File: src/rtl/lsu.sv
// -----------------------------------------------------------------------------
// lsu - per-thread load/store unit
//
// Converts the operands latched by the thread register file (rs = address,
// rt = store data) into one valid/ready transaction on the memory controller
// read or write channel. Load data is returned on lsu_out for writeback and
// progress is reported to the scheduler on lsu_state. A watchdog aborts a
// request the controller never acknowledges so the core cannot hang.
//
// Ports:
//   clk, reset (async, active-low), enable (thread active; low freezes all)
//   core_state                 scheduler state (REQUEST=3'b011, UPDATE=3'b110)
//   decoded_mem_read_enable    instruction is a load
//   decoded_mem_write_enable   instruction is a store
//   rs, rt                     address operand / store-data operand
//   mem_read_*                 read channel (valid/address out, ready/data in)
//   mem_write_*                write channel (valid/address/data out, ready in)
//   lsu_state                  IDLE=0, REQUESTING=1, WAITING=2, DONE=3
//   lsu_out                    last load result (all ones after a load timeout)
//   lsu_error                  sticky timeout flag, cleared only by reset
// -----------------------------------------------------------------------------
module lsu #(
   parameter int ADDR_BITS      = 8,
   parameter int DATA_BITS      = 8,
   parameter int TIMEOUT_CYCLES = 255
) (
   input  logic                 clk,
   input  logic                 reset,
   input  logic                 enable,
   input  logic [2:0]           core_state,
   input  logic                 decoded_mem_read_enable,
   input  logic                 decoded_mem_write_enable,
   input  logic [7:0]           rs,
   input  logic [7:0]           rt,
   output logic                 mem_read_valid,
   output logic [ADDR_BITS-1:0] mem_read_address,
   input  logic                 mem_read_ready,
   input  logic [DATA_BITS-1:0] mem_read_data,
   output logic                 mem_write_valid,
   output logic [ADDR_BITS-1:0] mem_write_address,
   output logic [DATA_BITS-1:0] mem_write_data,
   input  logic                 mem_write_ready,
   output logic [1:0]           lsu_state,
   output logic [DATA_BITS-1:0] lsu_out,
   output logic                 lsu_error
);

   localparam logic [1:0] S_IDLE       = 2'd0;
   localparam logic [1:0] S_REQUESTING = 2'd1;
   localparam logic [1:0] S_WAITING    = 2'd2;
   localparam logic [1:0] S_DONE       = 2'd3;

   localparam logic [2:0] CORE_REQUEST = 3'b011;
   localparam logic [2:0] CORE_UPDATE  = 3'b110;

   // Last counter value before the watchdog fires; valid is then high for
   // exactly TIMEOUT_CYCLES cycles.
   localparam logic [7:0] TIMEOUT_LAST = 8'(TIMEOUT_CYCLES - 1);

   logic [1:0]           state_q,    state_d;
   logic                 is_read_q,  is_read_d;
   logic                 rd_valid_q, rd_valid_d;
   logic                 wr_valid_q, wr_valid_d;
   logic [ADDR_BITS-1:0] rd_addr_q,  rd_addr_d;
   logic [ADDR_BITS-1:0] wr_addr_q,  wr_addr_d;
   logic [DATA_BITS-1:0] wr_data_q,  wr_data_d;
   logic [DATA_BITS-1:0] out_q,      out_d;
   logic                 err_q,      err_d;
   logic [7:0]           count_q,    count_d;
   logic                 ready_s;

   // Only the ready of the channel owning the transaction counts.
   always_comb begin
      if (is_read_q) begin
         ready_s = mem_read_ready;
      end else begin
         ready_s = mem_write_ready;
      end
   end

   // Next-state and datapath update for the transaction FSM.
   always_comb begin
      state_d    = state_q;
      is_read_d  = is_read_q;
      rd_valid_d = rd_valid_q;
      wr_valid_d = wr_valid_q;
      rd_addr_d  = rd_addr_q;
      wr_addr_d  = wr_addr_q;
      wr_data_d  = wr_data_q;
      out_d      = out_q;
      err_d      = err_q;
      count_d    = count_q;
      if (enable) begin
         case (state_q)
            S_IDLE: begin
               if ((core_state == CORE_REQUEST) &&
                   (decoded_mem_read_enable || decoded_mem_write_enable)) begin
                  // Read wins when both enables are high.
                  is_read_d = decoded_mem_read_enable;
                  state_d   = S_REQUESTING;
               end else begin
                  state_d = S_IDLE;
               end
            end
            S_REQUESTING: begin
               // rs/rt are stable now; capture them and launch the request.
               if (is_read_q) begin
                  rd_addr_d  = rs[ADDR_BITS-1:0];
                  rd_valid_d = 1'b1;
               end else begin
                  wr_addr_d  = rs[ADDR_BITS-1:0];
                  wr_data_d  = rt[DATA_BITS-1:0];
                  wr_valid_d = 1'b1;
               end
               count_d = 8'd0;
               state_d = S_WAITING;
            end
            S_WAITING: begin
               if (ready_s) begin
                  // Ready takes priority over a watchdog expiring this cycle.
                  rd_valid_d = 1'b0;
                  wr_valid_d = 1'b0;
                  if (is_read_q) begin
                     out_d = mem_read_data;
                  end else begin
                     out_d = out_q;
                  end
                  state_d = S_DONE;
               end else if (count_q == TIMEOUT_LAST) begin
                  rd_valid_d = 1'b0;
                  wr_valid_d = 1'b0;
                  err_d      = 1'b1;
                  if (is_read_q) begin
                     out_d = {DATA_BITS{1'b1}};
                  end else begin
                     out_d = out_q;
                  end
                  state_d = S_DONE;
               end else begin
                  count_d = count_q + 8'd1;
               end
            end
            S_DONE: begin
               if (core_state == CORE_UPDATE) begin
                  state_d = S_IDLE;
               end else begin
                  state_d = S_DONE;
               end
            end
            default: begin
               state_d    = S_IDLE;
               rd_valid_d = 1'b0;
               wr_valid_d = 1'b0;
            end
         endcase
      end else begin
         state_d = state_q;
      end
   end

   // State registers with asynchronous active-low clear.
   always_ff @(posedge clk or negedge reset) begin
      if (!reset) begin
         state_q    <= S_IDLE;
         is_read_q  <= 1'b0;
         rd_valid_q <= 1'b0;
         wr_valid_q <= 1'b0;
         rd_addr_q  <= {ADDR_BITS{1'b0}};
         wr_addr_q  <= {ADDR_BITS{1'b0}};
         wr_data_q  <= {DATA_BITS{1'b0}};
         out_q      <= {DATA_BITS{1'b0}};
         err_q      <= 1'b0;
         count_q    <= 8'd0;
      end else begin
         state_q    <= state_d;
         is_read_q  <= is_read_d;
         rd_valid_q <= rd_valid_d;
         wr_valid_q <= wr_valid_d;
         rd_addr_q  <= rd_addr_d;
         wr_addr_q  <= wr_addr_d;
         wr_data_q  <= wr_data_d;
         out_q      <= out_d;
         err_q      <= err_d;
         count_q    <= count_d;
      end
   end

   assign mem_read_valid    = rd_valid_q;
   assign mem_read_address  = rd_addr_q;
   assign mem_write_valid   = wr_valid_q;
   assign mem_write_address = wr_addr_q;
   assign mem_write_data    = wr_data_q;
   assign lsu_state         = state_q;
   assign lsu_out           = out_q;
   assign lsu_error         = err_q;

endmodule

File: config.mk
export PLATFORM = asap7
export DESIGN_NAME = lsu
export DESIGN_NICKNAME = d
export VERILOG_FILES = /design/src/rtl/lsu.sv
export SDC_FILE = /design/constraint.sdc
export NUM_CORES = 1
export LEC_CHECK = 0
export ABC_CLOCK_PERIOD_IN_PS = 710
export BUFFER_PORTS_ARGS = -buffer_cell BUFx2_ASAP7_75t_R
export CAP_MARGIN = 30
export CELL_PAD_IN_SITES_DETAIL_PLACEMENT = 1
export CELL_PAD_IN_SITES_GLOBAL_PLACEMENT = 1
export CORE_ASPECT_RATIO = 0.9
export CORE_UTILIZATION = 29
export CORNER = WC
export DETAILED_ROUTE_END_ITERATION = 16
export HOLD_SLACK_MARGIN = 15.0
export PLACE_DENSITY_LB_ADDON = 0.15
export SLEW_MARGIN = 20
export SYNTH_ARGS = -nofsm -noshare
export SYNTH_HDL_FRONTEND = slang
export SYNTH_SLANG_ARGS = --single-unit
File: constraint.sdc
# times in ps, capacitances in fF
create_clock -name clk -period 710 [get_ports clk]
set_input_delay 106.5 -clock clk [delete_from_list [all_inputs] [get_ports clk]]
set_output_delay 106.5 -clock clk [all_outputs]
set_load 2 [all_outputs]
# Word-level counts from Yosys, hierarchy flattened
# Cells that the tools add are included.
# Widths: inputs -> output; s select.
[totals]
ff_bits = 46
in_bits = 34
out_inout_bits = 37
[classes]
eq_ne = 13
n_addsub = 1
n_mux = 19
n_reduce_logical = 14
bitwise = 2
[op_table]
columns = ["operator", "count"]
rows = [
  ["$mux 8", 6],
  ["$pmux 8 s2", 1],
  ["$reduce_and 4->1", 4],
  ["$ne 2x2->1 const B", 6],
  ["$reduce_and 3->1", 3],
  ["$add 8x1->8 const B", 1],
  ["$eq 8x8->1 const B", 1],
  ["$pmux 2 s4", 1],
  ["$mux 1", 6],
  ["$mux 2", 3],
  ["$reduce_and 5->1", 1],
  ["$eq 2x2->1 const B", 2],
  ["$pmux 1 s2", 2],
  ["$reduce_bool 2->1", 2],
  ["$eq 3x2->1 const B", 1],
  ["$eq 3x3->1 const B", 1],
  ["$ne 3x3->1 const B", 1],
  ["$eq 2x1->1 const B", 1],
  ["$logic_not 2->1", 1],
  ["$not 1->1", 2],
  ["$reduce_and 2->1", 1],
  ["$logic_and 1x1->1", 1],
  ["$logic_or 1x1->1", 1],
]

# Depth between registers and ports, before layout
# Gate-level depths: netlist of run 1.
[logic_depth]
word_depth = 4
mapped_depth = 6
depth_no_buf = 5

# Worst setup path after synthesis of run 1
# No wires, ideal clock.
[synth_timing]
path_kind = "flip-flop to flip-flop"
startpoint = "register count_q[3]"
endpoint = "register count_q[1]"
stages_incl_launch_ff = 6
arrival_time_ps = 388.5
period_less_slack_ps = 423.9
path_slack_ps = 286.1
setup_ps = 35.4
cell_sequence = "DFFASRHQNx1 OR4x1 OR5x1 AND3x2 NOR2x2 AO221x2"
[synth_via]
elab_chain_cells = 3
[synth_rtl]
columns = ["element", "line_no", "source"]
rows = [
  ["start: declaration", "69", "logic [7:0] count_q, count_d;"],
  ["start signal: assignment", "184", "count_q <= count_d;"],
  ["$eq 8x8->1", "129", "end else if (count_q == TIMEOUT_LAST) begin"],
  ["$ne 2x2->1 (no line)", "n/a", ""],
  ["$reduce_and 4->1 (no line)", "n/a", ""],
]
# No other way between the ends.
# A chain may end at the register's enable or synchronous reset.

# Worst setup path in the final report of run 1
[layout_timing]
startpoint = "register state_q[1], in the netlist lsu_state[1]"
endpoint = "register wr_addr_q[6], in the netlist mem_write_address[6]"
[layout_via]
elab_chain_cells = 2
[layout_rtl]
columns = ["element", "line_no", "source"]
rows = [
  ["start: declaration", "60", "logic [1:0] state_q, state_d;"],
  ["start signal: assignment", "175", "state_q <= state_d;"],
  ["$eq 2x1->1", "94", "case (state_q)"],
  ["$reduce_and 3->1 (no line)", "n/a", ""],
  ["end signal: assignment", "169", "wr_addr_q <= {ADDR_BITS{1'b0}};"],
  ["end signal: assignment", "180", "wr_addr_q <= wr_addr_d;"],
  ["end: declaration", "65", "logic [ADDR_BITS-1:0] wr_addr_q, wr_addr_d;"],
]
# No other way between the ends.

==> metrics.txt, run 1 <==
RSZ-0062 raised after global routing no; Critical Path RT between 700 and 800 ps; tightest slew margin relative to the limit 41.3%; mean routed wirelength per cell about 1.7 µm; gp weighted congestion between 0.4 and 0.5; M4 WL ~49 µm; setup_tns 0 ps; share of post-route cells with drive strength above 1 31.1%; TritonCTS Sinks between 40 and 50; Clock Tree Buf Depth 2; Seq cells post-synth 46; clk slew on worst S/H paths 41 ps; # Post-CTS Setup Buffers 0; Cell Pwr Density approximately 5900 mW/mm²; post-synth cell types 26; Max FO, Critical Path 18; Net Sw Frac 36.8%; Port Buffers 70; Critical Path End Type register; vias in the first global route roughly 2400; Clock power frac between 10% and 20%; Avg Synthesized Cell Area around 0.14 µm²; starting DRC count in detailed routing 57; Slew @ Worst Pin ~190 ps; GRT Overall Usage around 5.6%; antenna cells 0; Worst Skew ~5.2 ps; CTS Hold Bufs 0; Ys Warns 1; Worst Path Arrival 527 ps; final slew viol count 0; latest clock arrival within the worst-skew pair between 80 and 90 ps; Die Y around 12 µm; Mapped Area approximately 33 µm²; post-CTS resize count 0; Max-Cap Viols 0; final period utilization 66.1%; Logic pwr share 42.4%; Ports between 70 and 80; Core Area between 100 and 150 µm²; DRT Pass-1 Iters 2; Flop pwr share between 40 and 50%; CTS Buf Count 5; Leakage Power just over 400 nW; area share of the largest cell type after synthesis approximately 54%; Starting Density 30.1%; Mapped Cells roughly 230; Period minus WS final approximately 470 ps; Final Hold Fails 0; die area 159 µm²; routed vias 2448; Final nets 383; CTS H-tree lvls 2; status completed; Final ANT Viol Nets 0; VDD IR max about 1.8 mV; Tightest Hold Check Type primary input to register; WL final slightly above 700 µm; Area Overhead vs Synth 30.3%; number of vias per cell approximately 5.8; hold path cells 3; worst r2r path cells 5; Area after DPL 41.2 µm²; ranking of synthesized cells by area DFFASRHQNx1, INVx1, AND3x1; switching pwr just over 0.09 mW; final setup vio count 0; total chip power approximately 0.25 mW; Int Power 0.158 mW; fillers 711; M3 Wirelength between 300 and 400 µm; crit path launch type register; post-DP HPWL around 550 µm; Chip Width approximately 13 µm; M2 Routed Length 319 µm; largest net degree at the start of global routing 29; global-route wire length before repair ~1.2 mm; final instance area between 40 and 50 µm²; CTS root buffer BUFx4; drt drc 0; post-synthesis sequential area ratio a little over half; Overflow after GRT 0; fmax 2130 MHz; Rows 36; critical path class register to register; cell taking the most area after synthesis DFFASRHQNx1; final hold slack 45.9 ps; CTS tree done
==> cells by family (layout without fill, tap and decap cells) <==
group	Yosys count	count (layout)	share of synthesized area, %
flops	46	46	53.6
buf+inv	68	142	9.91
simple gates	60	60	17.3
compound gates	56	56	19.1
other cells	1	46	0.135
==> per-stage QoR <==
step	instances	setup WS (ps)	utilization (%)
2_1_floorplan	276	286	-
3_5_place_dp	412	232	38.1
6_report	422	241	39.2
4_1_cts	420	233	39.0
3_3_place_gp	412	237	38.1
5_1_grt	422	217	39.2
==> per-layer routing <==
metal,global-route usage [%],vias up,part of all wire (%)
M7,0,-,0
M6,0,0,0
M5,1.60,0,4.2
M4,2.25,40,6.8
M3,10.4,100,44
M2,13.3,1367,45
M1,-,941,-
==> layout by cell type (no fill, tap or decap), drive strengths merged <==
master,n
OA211,4
BUF,80
AOI21,2
DFFASRHQN,46
TIEHI,46
OA21,9
AO21,24
AND4,4
AND3,25
OR3,4
AOI221,1
AND2,4
NOR2,4
OR5,1
OR2,1
OAI21,4
INV,62
AOI22,8
NAND2,13
AND5,2
AO221,4
OR4,2
==> sequential cells by signal (all words and copies together), names as in the netlist <==
register / flops
mem_read_address: 8
mem_write_data: 8
mem_write_address: 8
lsu_state: 2
mem_read_valid: 1
mem_write_valid: 1
count_q: 8
is_read_q: 1
lsu_out: 8
lsu_error: 1
==> final timing paths <==
kind / startpoint / to / slack, ps
min in group asynchronous: reset / count_q[4] / 48
worst min-delay path: mem_read_data[4] / lsu_out[4] / 46
worst min register to register: lsu_out[4] / lsu_out[4] / 83
worst max-delay path: lsu_state[1] / mem_write_address[6] / 241
max in group asynchronous: reset / mem_write_address[3] / 503
worst max register to register: lsu_state[1] / mem_write_address[6] / 241
==> worst max-delay path, cell delays in order, from the launching register on <==
cell and delay, ps:
DFFASRHQNx1 128, NAND2x1 58, NOR2x2 60, AND2x2 52, INVx1 86, AO21x1 55
==> synthesized netlist by cell type, drive strengths merged <==
| cell | instances |
|---|---|
| INV | 60 |
| DFFASRHQN | 46 |
| AND3 | 25 |
| AO21 | 24 |
| NAND2 | 13 |
| OA21 | 9 |
| AOI22 | 8 |
| BUF | 8 |
| AND2 | 4 |
| AND4 | 4 |
| AO221 | 4 |
| NOR2 | 4 |
| OA211 | 4 |
| OAI21 | 4 |
| OR3 | 4 |
| AND5 | 2 |
| AOI21 | 2 |
| OR4 | 2 |
| AOI221 | 1 |
| OR2 | 1 |
| OR5 | 1 |
| TIEHI | 1 |
==> final cells by class <==
| type | instances | area, µm² | area share, % |
|---|---|---|---|
| Sequential cell | 46 | 17.4 | 41.2 |
| Multi-Input combinational cell | 116 | 11.8 | 27.9 |
| Timing Repair Buffer | 74 | 5.45 | 12.9 |
| Inverter | 60 | 2.64 | 6.23 |
| Tap cell | 72 | 2.10 | 4.96 |
| Tie cell | 46 | 2.01 | 4.75 |
| Clock buffer | 6 | 0.714 | 1.69 |
| Clock inverter | 2 | 0.190 | 0.448 |
==> power by group through the flow <==
stage	sequential (mW)	clock (mW)	combinational [mW]
5_1_grt	0.109	0.0395	0.113
6_report	0.107	0.0369	0.106
4_1_cts	0.108	0.0380	0.108
3_5_place_dp	0.109	0	0.108
3_3_place_gp	0.109	0	0.107
2_1_floorplan	0.106	0	0.0754
(Power assumes the default switching activity.)
==> inputs of run 2 (changes only) <==
- ABC_CLOCK_PERIOD_IN_PS: 710 -> 470
- clock period: 710 -> 470 ps (I/O delays scaled with it)
==> metrics.txt, run 2 (synthesis gave the netlist of run 1 again) <==
status completed; Final Hold Fails 0; Worst Path Arrival between 400 and 500 ps; M3 Use GR between 10% and 20%; Int Power 0.242 mW; M4 Usage GRT 2.35%; commonest non-fill, non-tap cell in the layout BUFx2; Area Overhead vs Synth 35.2%; setup_tns 0 ps; most frequent cells in the layout BUFx2, INVx1, DFFASRHQNx1, TIEHIx1; gp weighted congestion ~0.5; Flop pwr share a little over two fifths; final period utilization roughly 93%; busiest grt layer M2; top cell family by delay on the critical path simple AND/OR/NAND/NOR gates; Clock Tree Buf Depth 2; Setup WS pre-CTS roughly 36 ps; CTS Buf Count 5; CTS H-tree lvls 2; Max stage delay cell, worst path DFFASRHQNx1; RSZ-0062 raised after global routing no; crit path buf inv count 0; Chip Width roughly 13 µm; die area 159 µm²; Final ANT Viol Nets 0; Rows 36; Final nets a little over 400; routed vias ~2500; Critical Path End Type register; Max-Cap Viols 0; post-CTS resize count 0; Reg-to-Reg Start count_q[5]; latest clock arrival within the worst-skew pair ~83 ps; # Post-CTS Setup Buffers 0; Net Sw Frac 36.7%; final slew viol count 0; switching pwr 0.141 mW; antenna cells 0; post-route setup slack between 30 and 40 ps; VDD IR max between 2 and 3 mV; Tightest Hold Check Type primary input to asynchronous set/reset pin; share of post-route cells with drive strength above 1 a little over a third; M2 Usage GRT a little over an eighth; CTS tree done; starting DRC count in detailed routing 58; Port Buffers 70; Worst Skew approximately 5.4 ps; post-DP HPWL ~550 µm; Critical Path RT 528 ps; tightest slew margin relative to the limit 39.0%; Logic pwr share between 40% and 50%; vias in the first global route 2530; mean routed wirelength per cell about 1.7 µm; worst path cell trace OR4x1 > OR5x1 > AND3x2 > NOR2x2 > AO221x2; Max FO, Critical Path 9; WL final between 700 and 800 µm; worst setup path start count_q[5]; number of vias per cell 5.70; Overflow after GRT 0; Slew @ Worst Pin around 200 ps; clk slew on worst S/H paths just over 40 ps; Ports 71; final setup vio count 0; drt drc 0; Cell Pwr Density ~8700 mW/mm²; CP peak stage delay between 90 and 100 ps; Core Area between 100 and 150 µm²; Clock power frac between 10 and 15%; Leakage Power 425 nW; crit path launch type register; fmax 2280 MHz; largest net degree at the start of global routing 29; CTS Hold Bufs 10; Starting Density a little under a third; Period minus WS final 438 ps; final hold slack roughly 16 ps; DRT Pass-1 Iters 4; GRT Overall Usage a little under 6%; Die Y 12.0 µm; critical path class register to register; CTS root buffer BUFx4; global-route wire length before repair 1.21 mm; TritonCTS Sinks 46
==> run 2: changes by cell type in the layout (fill, tap and decap cells not counted), sizes merged <==
cell | before | now
BUF | 80 | 102
==> run 2: through the flow <==
| stage | utilization [%] | std cells | power [mW] | instance area (µm²) |
|---|---|---|---|---|
| after floorplan | - | 276 | 0.274 | 34.5 |
| after global placement | 38.8 | 421 | 0.331 | 41.9 |
| after detailed placement | 38.8 | 421 | 0.331 | 41.9 |
| after CTS | 40.3 | 439 | 0.387 | 43.6 |
| after global routing | 40.6 | 444 | 0.401 | 43.9 |
| final | 40.6 | 444 | 0.383 | 43.9 |
==> run 2: layout make-up <==
type | count | area [µm²]
clock buffer | 6 | 0.714
inverter | 60 | 2.64
tap | 72 | 2.10
fill | 737 | 64.2
multi-input combinational | 116 | 11.8
timing repair buffer | 96 | 7.04
clock inverter | 2 | 0.190
sequential | 46 | 17.4
tie | 46 | 2.01
==> run 2: final timing paths <==
| kind | slack (ps) | depth (start not counted) | to |
|---|---|---|---|
| setup / recovery | 32 | 5 | count_q[1] |
| hold / removal | 16 | 1 | count_q[3] |
| setup reg to reg | 32 | 5 | count_q[1] |
| hold reg to reg | 82 | 1 | mem_write_valid |
| max in group asynchronous | 312 | 2 | mem_write_valid |
| min in group clk | 18 | 2 | mem_read_address[7] |
==> run 2: power by group through the flow <==
stage | clock, mW | sequential, mW | combinational (mW)
after floorplan | 0 | 0.160 | 0.114
after global routing | 0.0598 | 0.163 | 0.178
after detailed placement | 0 | 0.164 | 0.168
after global placement | 0 | 0.163 | 0.167
final | 0.0558 | 0.160 | 0.167
after CTS | 0.0571 | 0.161 | 0.169
==> run 2: per-layer routing <==
layer	wire length (µm)	up-vias
M7	0	-
M6	0	0
M5	33	0
M4	55	43
M3	331	110
M2	327	1394
M1	-	985
==> inputs of run 3 (changes only) <==
- ABC_CLOCK_PERIOD_IN_PS: 470 -> 360
- clock period: 470 -> 360 ps (I/O delays scaled with it)
==> metrics.txt, run 3 (synthesis gave the netlist of run 1 again) <==
status finished, violations left; failing checks negative setup slack; Worst Skew about 5.8 ps; worst r2r path cells 6; clk slew on worst S/H paths slightly above 40 ps; Max Used Layer M5; Flop pwr share between 30% and 40%; critical path class register to register; TritonCTS Sinks 46; gp weighted congestion 0.510; Leakage Power roughly 520 nW; starting DRC count in detailed routing 37; Final ANT Viol Nets 0; Reg-to-Reg Start count_q[0]; commonest non-fill, non-tap cell in the layout BUFx2; die area 159 µm²; Worst Setup EP count_q[3]; Max-Cap Viols 0; Overflow after GRT 0; number of vias per cell around 5.6; largest net degree at the start of global routing 26; global-route wire length before repair around 1.3 mm; Max stage delay cell, worst path DFFASRHQNx1; Cell Pwr Density around 11000 mW/mm²; Die Y about 12 µm; drt drc 0; CP peak stage delay between 100 and 150 ps; RSZ-0062 raised after global routing yes; switching pwr ~0.19 mW; CTS tree done; Critical Path End Type register; DRT Pass-1 Iters 3; post-route setup slack -43.8 ps; antenna cells 0; crit path buf inv count 2; crit path launch type register; fmax between 2000 and 2500 MHz; Worst Path Arrival roughly 460 ps; Critical Path RT 414 ps; Int Power roughly 0.34 mW; M3 Wirelength about 350 µm; VDD IR max roughly 4.0 mV; vias in the first global route around 2700; CTS root buffer BUFx4; Tightest Hold Check Type primary input to asynchronous set/reset pin; GRT Overall Usage under 10%; most frequent cells in the layout BUFx2, INVx1, DFFASRHQNx1, TIEHIx1, AO21x1; Starting Density 30.1%; M2 Routed Length around 330 µm; worst setup path start count_q[0]; Chip Width 13.2 µm; Slew @ Worst Pin roughly 93 ps; mean routed wirelength per cell 1.59 µm; Rows 36; WL final 769 µm; post-DP HPWL about 570 µm; Clock power frac between 10% and 20%; Max FO, Critical Path 6; Area Overhead vs Synth 47.6%; final core utilization around 44%; Period minus WS final roughly 400 ps; Ports 71; CP Depth 6; tightest slew margin relative to the limit a little under three quarters; routed vias 2687; final slew viol count 0; CTS Buf Count 5; share of post-route cells with drive strength above 1 between 40% and 50%; reg2reg end count_q[3]; final period utilization 112%; worst path cell trace INVx1 > OR5x1 > AND3x2 > BUFx6f > AND5x1 > AO21x1; top cell family by delay on the critical path simple AND/OR/NAND/NOR gates; Logic pwr share between 40% and 50%; latest clock arrival within the worst-skew pair 82 ps; placed cells roughly 440; Port Buffers 70; Finished Layout Cells 483; Net Sw Frac 35.4%; Core Area between 100 and 150 µm²; Clock Tree Buf Depth 2; final setup vio count 17; CTS H-tree lvls 2; Final nets between 400 and 500; Final Hold Fails 0; reg2reg setup slack -44 ps; M4 WL 56 µm
-- run 3: cell types whose count changed in the layout (fill, tap and decap cells not counted), sizes merged --
cell | before | now
NOR2 | 4 | 5
INV | 62 | 61
BUF | 102 | 141
-- run 3: repair_timing --
action,CTS,global route
gates resized for setup,1,14
pin swaps,1,0
cloned,1,0
setup buffers,1,7
hold buffers,26,2
endpoints found under the hold margin,46,2
endpoints found under the setup margin,25,45
-- run 3: layout make-up --
| class | instances | area, µm² |
|---|---|---|
| Fill cell | 755 | 60.1 |
| Tap cell | 72 | 2.10 |
| Sequential cell | 46 | 17.4 |
| Inverter | 60 | 2.70 |
| Timing Repair Buffer | 134 | 10.7 |
| Clock inverter | 1 | 0.0875 |
| Tie cell | 46 | 2.01 |
| Clock buffer | 7 | 0.889 |
| Multi-Input combinational cell | 117 | 12.0 |
-- run 3: worst min-delay path by stage --
stage | from | depth (start not counted) | end
2_1_floorplan | reset | 0 | count_q[0]
5_1_grt | mem_read_data[3] | 4 | lsu_out[3]
3_3_place_gp | lsu_error | 1 | lsu_error
6_report | reset | 3 | mem_write_address[7]
3_5_place_dp | lsu_error | 1 | lsu_error
4_1_cts | rt[0] | 3 | mem_write_data[0]
-- run 3: metrics by stage --
step / TNS [ps] / instance area [µm²] / total power [mW] / hold slack (ps) / setup slack, ps
after global placement: -509 / 43.6 / 0.446 / 81.6 / -37.8
after global routing: -763 / 48.0 / 0.556 / 17.6 / -56.1
final: -498 / 48.0 / 0.532 / 15.5 / -43.8
after CTS: -576 / 46.6 / 0.528 / 15.1 / -42.2
after floorplan: -661 / 34.7 / 0.358 / 25.8 / -49.8
after detailed placement: -621 / 43.6 / 0.447 / 81.8 / -43.0
-- run 3: worst register-to-register path, stage delays in order, from the launching register on --
cell and delay [ps]:
DFFASRHQNx1 101, INVx1 28, OR5x1 60, AND3x2 67
BUFx6f 34, AND5x1 60, AO21x1 26
-- run 3: power groups by stage --
stage | clock network, mW | registers [mW] | logic [mW]
2_1_floorplan | 0 | 0.209 | 0.150
3_3_place_gp | 0 | 0.209 | 0.237
3_5_place_dp | 0 | 0.209 | 0.238
4_1_cts | 0.0773 | 0.206 | 0.245
5_1_grt | 0.0807 | 0.208 | 0.267
6_report | 0.0748 | 0.205 | 0.251
-- run 3: layer usage --
layer  GRT usage [%]  vias up
M3              11.7      137
M1                 -     1064
M5              1.89        0
M6                 0        0
M4              2.23       37
M2              13.6     1449
M7                 0        -
